<file path="src/rtl/tft_spi_transmitter.sv">
`default_nettype none
// ============================================================================
//  Module   : tft_spi_transmitter
//  Function : Byte-wide SPI mode-0 transmitter for the TFT panel. A one-byte
//             holding register keeps SCK continuous across back-to-back bytes.
//  Revision : 1.0  initial release
// ============================================================================
module tft_spi_transmitter #(
   parameter int CLK_DIV = 2
) (
   input  logic       clk,
   input  logic       rst,
   input  logic       tft_transmit,
   input  logic [7:0] tft_data,
   input  logic       tft_dc,
   output logic       tft_busy,
   output logic       spi_sck,
   output logic       spi_mosi,
   output logic       spi_cs_n,
   output logic       spi_dc,
   output logic       byte_done,
   output logic       drop_err
);

   localparam int                 c_div_w   = $clog2(CLK_DIV + 1);
   localparam logic [c_div_w-1:0] c_div_max = c_div_w'(CLK_DIV - 1);

   localparam logic [1:0] c_idle   = 2'd0;
   localparam logic [1:0] c_setup  = 2'd1;
   localparam logic [1:0] c_shift  = 2'd2;
   localparam logic [1:0] c_cshold = 2'd3;

   logic [1:0]         state_q, state_d;
   logic [c_div_w-1:0] div_q, div_d;
   logic [2:0]         bit_q, bit_d;
   logic [6:0]         shift_q, shift_d;
   logic [7:0]         hold_data_q, hold_data_d;
   logic               hold_dc_q, hold_dc_d;
   logic               hold_valid_q, hold_valid_d;
   logic               sck_q, sck_d;
   logic               mosi_q, mosi_d;
   logic               cs_n_q, cs_n_d;
   logic               dc_q, dc_d;
   logic               done_q, done_d;
   logic               drop_q, drop_d;

   logic               w_tick;
   logic               w_load;
   logic               w_accept;

   assign w_tick = (div_q == c_div_max);

   always_comb begin
      state_d      = state_q;
      div_d        = div_q;
      bit_d        = bit_q;
      shift_d      = shift_q;
      hold_data_d  = hold_data_q;
      hold_dc_d    = hold_dc_q;
      hold_valid_d = hold_valid_q;
      sck_d        = sck_q;
      mosi_d       = mosi_q;
      cs_n_d       = cs_n_q;
      dc_d         = dc_q;
      done_d       = 1'b0;
      drop_d       = drop_q;
      w_load       = 1'b0;
      w_accept     = 1'b0;

      case (state_q)
         c_idle: begin
            w_load = hold_valid_q;
         end
         c_setup: begin
            if (w_tick) begin
               div_d   = '0;
               sck_d   = 1'b1;
               state_d = c_shift;
            end else begin
               div_d = div_q + c_div_w'(1);
            end
         end
         c_shift: begin
            if (w_tick) begin
               div_d = '0;
               sck_d = ~sck_q;
               // Falling edge: present the next bit, or close out the byte.
               if (sck_q) begin
                  if (bit_q == 3'd7) begin
                     done_d = 1'b1;
                     bit_d  = '0;
                     if (hold_valid_q) begin
                        w_load = 1'b1;
                     end else begin
                        state_d = c_cshold;
                     end
                  end else begin
                     bit_d   = bit_q + 3'd1;
                     mosi_d  = shift_q[6];
                     shift_d = {shift_q[5:0], 1'b0};
                  end
               end
            end else begin
               div_d = div_q + c_div_w'(1);
            end
         end
         default: begin
            if (w_tick) begin
               div_d   = '0;
               cs_n_d  = 1'b1;
               state_d = c_idle;
            end else begin
               div_d = div_q + c_div_w'(1);
            end
         end
      endcase

      if (w_load) begin
         shift_d      = hold_data_q[6:0];
         mosi_d       = hold_data_q[7];
         dc_d         = hold_dc_q;
         cs_n_d       = 1'b0;
         div_d        = '0;
         bit_d        = '0;
         state_d      = c_setup;
         hold_valid_d = 1'b0;
      end

      // A register being emptied this edge may be refilled on the same edge.
      w_accept = tft_transmit & (~hold_valid_q | w_load);
      if (w_accept) begin
         hold_data_d  = tft_data;
         hold_dc_d    = tft_dc;
         hold_valid_d = 1'b1;
      end else if (tft_transmit) begin
         drop_d = 1'b1;
      end
   end

   always_ff @(posedge clk or posedge rst) begin
      if (rst) begin
         state_q      <= c_idle;
         div_q        <= '0;
         bit_q        <= '0;
         shift_q      <= '0;
         hold_data_q  <= '0;
         hold_dc_q    <= 1'b0;
         hold_valid_q <= 1'b0;
         sck_q        <= 1'b0;
         mosi_q       <= 1'b0;
         cs_n_q       <= 1'b1;
         dc_q         <= 1'b0;
         done_q       <= 1'b0;
         drop_q       <= 1'b0;
      end else begin
         state_q      <= state_d;
         div_q        <= div_d;
         bit_q        <= bit_d;
         shift_q      <= shift_d;
         hold_data_q  <= hold_data_d;
         hold_dc_q    <= hold_dc_d;
         hold_valid_q <= hold_valid_d;
         sck_q        <= sck_d;
         mosi_q       <= mosi_d;
         cs_n_q       <= cs_n_d;
         dc_q         <= dc_d;
         done_q       <= done_d;
         drop_q       <= drop_d;
      end
   end

   assign tft_busy  = hold_valid_q;
   assign spi_sck   = sck_q;
   assign spi_mosi  = mosi_q;
   assign spi_cs_n  = cs_n_q;
   assign spi_dc    = dc_q;
   assign byte_done = done_q;
   assign drop_err  = drop_q;

endmodule
`default_nettype wire
</file>
<file path="config.mk">
export PLATFORM = asap7
export DESIGN_NAME = tft_spi_transmitter
export DESIGN_NICKNAME = d
export VERILOG_FILES = /design/src/rtl/tft_spi_transmitter.sv
export SDC_FILE = /design/constraint.sdc
export NUM_CORES = 1
export LEC_CHECK = 0
export BUFFER_PORTS_ARGS = -buffer_cell BUFx4_ASAP7_75t_R
export CORE_MARGIN = 1.5
export CORE_UTILIZATION = 50
export CORNER = TC
export CTS_BUF_LIST = BUFx8_ASAP7_75t_R BUFx16f_ASAP7_75t_R
export DETAILED_ROUTE_END_ITERATION = 8
export GPL_TIMING_DRIVEN = 0
export PLACE_DENSITY_LB_ADDON = 0.05
export SLEW_MARGIN = 25
export SYNTH_ARGS = -nofsm -noshare
export SYNTH_HDL_FRONTEND = slang
export SYNTH_SLANG_ARGS = --single-unit
</file>
<file path="constraint.sdc">
# times in ps, capacitances in fF
create_clock -name clk -period 740 [get_ports clk]
set_input_delay 148 -clock clk [delete_from_list [all_inputs] [get_ports clk]]
set_output_delay 148 -clock clk [all_outputs]
set_load 1 [all_outputs]
</file>
* Yosys cells after proc, flatten, opt, wreduce, memory -nomap -nowiden
Index checks and enable logic that the tools add are counted.
** Word-level totals
- Register bits after elaboration :: 30
- Bits of input ports :: 12
- Output and inout port bits :: 7
** Cells by class
- Add/subtract/negate cells :: 2
- Equal/unequal tests :: 12
- Multiplexer cells :: 42
- Bitwise operators :: 5
- Reduce and logical (&&, ||, !) cells :: 13
** Operators with widths (count)
- $mux W7 :: 5
- $mux W2 :: 10
- $mux W1 :: 19
- $mux W3 :: 5
- $reduce_bool A2 Y1 :: 5
- $ne A3 B3 Y1 const B :: 3
- $ne A2 B2 Y1 const B :: 4
- $pmux W2 S3 :: 1
- $reduce_and A3 Y1 :: 2
- $reduce_and A5 Y1 :: 1
- $eq A2 B1 Y1 const B :: 2
- $pmux W1 S2 :: 2
- $reduce_and A2 Y1 :: 2
- $reduce_and A4 Y1 :: 1
- $add A3 B1 Y3 const B :: 1
- $eq A3 B3 Y1 const B :: 1
- $not A1 Y1 :: 3
- $reduce_or A3 Y1 :: 1
- $add A2 B1 Y2 const B :: 1
- $eq A2 B2 Y1 const B :: 1
- $logic_not A2 Y1 :: 1
- $ne A2 B1 Y1 const B :: 1
- $and A1 B1 Y1 :: 1
- $or A1 B1 Y1 :: 1

* Longest topological paths before layout
- Depth in word-level cells :: 9
- Mapped depth :: 7
- Mapped depth without buffers :: 5

* Worst setup path before layout
Ideal clock, no wire load.
- Kind :: reg2reg
- Start point :: register div_q[0]
- End point :: register hold_data_q[0]
- Library setup time :: 19.0 ps
- Arrival :: 241.7 ps
- Data required time :: 721.0 ps
- Slack :: 479.4 ps
- Cell stages (with the launch flop) :: 7
- Clock period less this slack :: 260.6 ps
- Cells stage by stage :: DFFASRHQNx1 INVx1 AND4x1 AO221x1 BUFx2 AO21x1 OA21x2
** Between the ends
- Longest elaborated chain between the ends :: 5
** Ends and longest elaborated chain
- from (decl) :: RTL line 34 : logic [c_div_w-1:0] div_q, div_d;
- from (signal assigned) :: RTL line 157 : div_q <= div_d;
- $eq A2 B1 Y1 :: RTL line 51 : assign w_tick = (div_q == c_div_max);
- $mux W1 :: RTL line 84 : if (w_tick) begin
- $pmux W1 S2 :: RTL line 70 : case (state_q)
- $or A1 B1 Y1 :: RTL line 130 : w_accept = tft_transmit & (~hold_valid_q | w_load);
- $and A1 B1 Y1 :: RTL line 130
- to (signal assigned) :: RTL line 160 : hold_data_q <= hold_data_d;
- to (decl) :: RTL line 37 : logic [7:0] hold_data_q, hold_data_d;
No other way between the ends.
A chain may end at the register's enable or synchronous reset.

* Worst setup path after layout
- Start point :: register hold_valid_q, in the netlist tft_busy
- End point :: output port tft_busy
** RTL lines
- from (decl) :: RTL line 39 : logic hold_valid_q, hold_valid_d;
- from (signal assigned) :: RTL line 162 : hold_valid_q <= hold_valid_d;
- to (decl) :: RTL line 16 : output logic tft_busy,
No word-level cell between the ends.

==> results.txt <==
Die width - 9.76 um
Worst slew pin tran - 102 ps
Routed wl M4 - 33 um
Syn Inst Count - 149
Main synth FF type - DFFASRHQNx1
DRT M2 WL - 160 um
Final #Nets - 217
Fin crit share - 46.6%
Post-synthesis simple-gate area fraction - 10.1%
Final Worst Setup Slack - 395 ps
Clock Skews - 2.02 ps
Root Driver - BUFx8
Gr usage total - 5.40%
Final setup violation count - 0
Setup TNS - 0 ps
Largest stage delay, worst path - 75 ps
Number of global-route vias before repair - 1424
M3 wire length - 190 um
Arr. time, crit path - 197 ps
Vias - 1530
RSZ-0062 raised after global routing - no
Initial Utilization - 52.6%
Area of the multi-input gates - 9.54 um^2
Antenna-violating nets left - 0
First DRT Iteration DRCs - 15
Syn avg cell area - 0.153 um^2
Die outline height - 9.76 um
FILL cells - 256
Reg clk slew, reported paths - 14 ps
Area of the mapped netlist - 22.8 um^2
FMAX - 2900 MHz
Syn. warnings - 1
Clk Latency, worst-skew pair - 47 ps
Total grt overflow - 0
Crit path cell chain - INVx1 -> BUFx4
TritonCTS clock tree - built
Drt drc - 0
IO buf count - 18
Power density over the cells - 3490 nW/um^2
Area of the die - 95.2 um^2
Post-Route WL - 395 um
Dpl cells - 246
Non-filler cells, final - 254
Core Box Area - 43.4 um^2
HPWL Detailed - 305 um
Startpoint types - flop
VDD IR max - 889 uV
Post-CTS Resized - 0
Number of top-level pins - 19
CTS Buf Count - 5
Worst R2R End - hold_data_q[5]$_DFFE_PP0P_
Clock buffer depth - 2
Top routing layer in use - M5
Seq. cell area - 11.4 um^2
Crit path max fanout - 6
Post-synthesis xor/xnor area fraction - 1.41%
Endpoints failing hold - 0
Share of cells above drive strength 1 - 35.9%
CTS sink cnt - 30
Synth unique cells - 27
Critical path capture point type - output port
Largest family of logic cells by synthesized area - compound AO/OA/AOI/OAI gates
Site row count - 24
Req. time, crit path - 592 ps
R2R depth - 6
Reg2reg start - div_q[0]$_DFFE_PP0P_
Critical path class - reg2out
Status - finished clean
Post-synthesis register bit count - 30
Setup Buffers After CTS - 0
Asr flop ratio synth - 100%
Compound-Gate Fraction of Synth Area - 30.3%
ANT cells - 0
H-tree depth - 2
Clock period minus final worst setup slack - 345 ps
Max-cap viol count - 0
Largest net degree at the start of global routing - 13
Slew headroom - 68.2%
R2R setup slack - 453 ps
Drt wl/cell - 1.56 um
Setup WS pre-CTS - 445 ps
Static leakage - 23.0 nW
Crit path from - tft_busy$_DFFE_PP0P_
Area grow syn2layout - 26.3%
DR pass1 iterations - 3
Sequential share of the synthesized area - 49.8%
First-pass GRT wire length - 664 um
Hold buffer count at cts - 0
Adder-cell area share of the yosys netlist - 0%
Number of vias per cell - 6.02
Fin. max-slew vios - 0
Class of the worst hold path - reg2reg
GP Congestion - 0.500
Slowest cell on crit path - DFFASRHQNx1
Crit path to - tft_busy
Yosys cell counts, types with 2 or more instances:
cell type	n	share of area, %
DFFASRHQNx1	30	50
INVx1	24	4.6
OA21x2	19	8.5
AO21x1	14	5.4
OA211x2	8	4.1
AOI221x1	7	6.3
NAND2x1	7	2.7
BUFx2	5	1.6
AND2x2	4	1.5
OR3x1	4	1.5
OAI22x1	3	1.9
OR2x2	3	1.2
AND3x1	2	0.77
AOI211x1	2	1.5
AOI21x1	2	1.0
BUFx6f	2	1.3
OR4x1	2	0.89
XNOR2x2	2	1.4
per-layer routing:
metal / up-vias / global-route usage [%]
M7: - / 0
M6: 0 / 0
M5: 0 / 2.26
M4: 12 / 2.26
M3: 78 / 9.68
M2: 846 / 12.3
M1: 594 / -
cells in the final DEF, fill, tap and decap left out, types with 4 or more instances in the layout:
| master | n |
|---|---|
| AOI221x1 | 7 |
| BUFx8 | 6 |
| AND2x2 | 4 |
| OR3x1 | 4 |
| OA211x2 | 8 |
| OA21x2 | 19 |
| BUFx6f | 4 |
| BUFx4 | 18 |
| TIEHIx1 | 30 |
| DFFASRHQNx1 | 30 |
| INVx1 | 24 |
| AO21x1 | 14 |
| NAND2x1 | 7 |
| BUFx2 | 5 |
metrics by stage:
step | hold WS (ps) | cell area [um^2] | utilization [%] | total power [mW]
after global placement | 55.7 | 27.3 | 63.0 | 0.0539
after global routing | 58.3 | 28.8 | 66.4 | 0.103
final | 55.7 | 28.8 | 66.4 | 0.100
after floorplan | 53.7 | 24.1 | - | 0.0507
after CTS | 56.4 | 28.8 | 66.4 | 0.101
after detailed placement | 56.6 | 27.6 | 63.6 | 0.0546
cell families (layout without fill, tap and decap cells):
logic type	count (synthesis)	in the layout
flops	30	30
other cells	1	30
simple gates	25	25
buf+inv	33	61
compound gates	58	58
xor+xnor	2	2
critical path, delay by kind of cell (launching register included):
kind,cells,cell delay (ps)
buffers and inverters,2,75
flip-flops,1,75
worst min path at each step:
stage                     depth (start not counted)  slack (ps)                  from              endpoint
final                                             1          56  drop_err$_DFFE_PP0P_  drop_err$_DFFE_PP0P_
after global routing                              1          58  drop_err$_DFFE_PP0P_  drop_err$_DFFE_PP0P_
after CTS                                         1          56  drop_err$_DFFE_PP0P_  drop_err$_DFFE_PP0P_
after detailed placement                          1          57  drop_err$_DFFE_PP0P_  drop_err$_DFFE_PP0P_
after global placement                            1          56  drop_err$_DFFE_PP0P_  drop_err$_DFFE_PP0P_
after floorplan                                   1          54  drop_err$_DFFE_PP0P_  drop_err$_DFFE_PP0P_
registers in the layout (all words and copies together) (netlist names):
register,flops
shift_q,7
hold_data_q,8
tft_busy,1
hold_dc_q,1
state_q,2
spi_sck,1
spi_mosi,1
drop_err,1
bit_q,3
byte_done,1
spi_cs_n,1
div_q,2
spi_dc,1
power breakdown:
| part | internal, mW | switching (mW) | total (mW) |
|---|---|---|---|
| Clock | 0.0284 | 0.0182 | 0.0466 |
| Sequential | 0.0396 | 0.00224 | 0.0418 |
| Combinational | 0.00681 | 0.00522 | 0.0120 |
layout make-up:
type | count | share of cell area (%)
clock inverters | 2 | 0.506
multi-input cells | 85 | 33.1
well taps | 48 | 4.86
flip-flops and latches | 30 | 39.5
repair buffers | 20 | 7.39
clock buffers | 6 | 3.64
tie cells | 30 | 4.55
inverters | 26 | 4.20
plain buffers | 7 | 2.28
No activity file was read; power rests on OpenSTA's default activity.
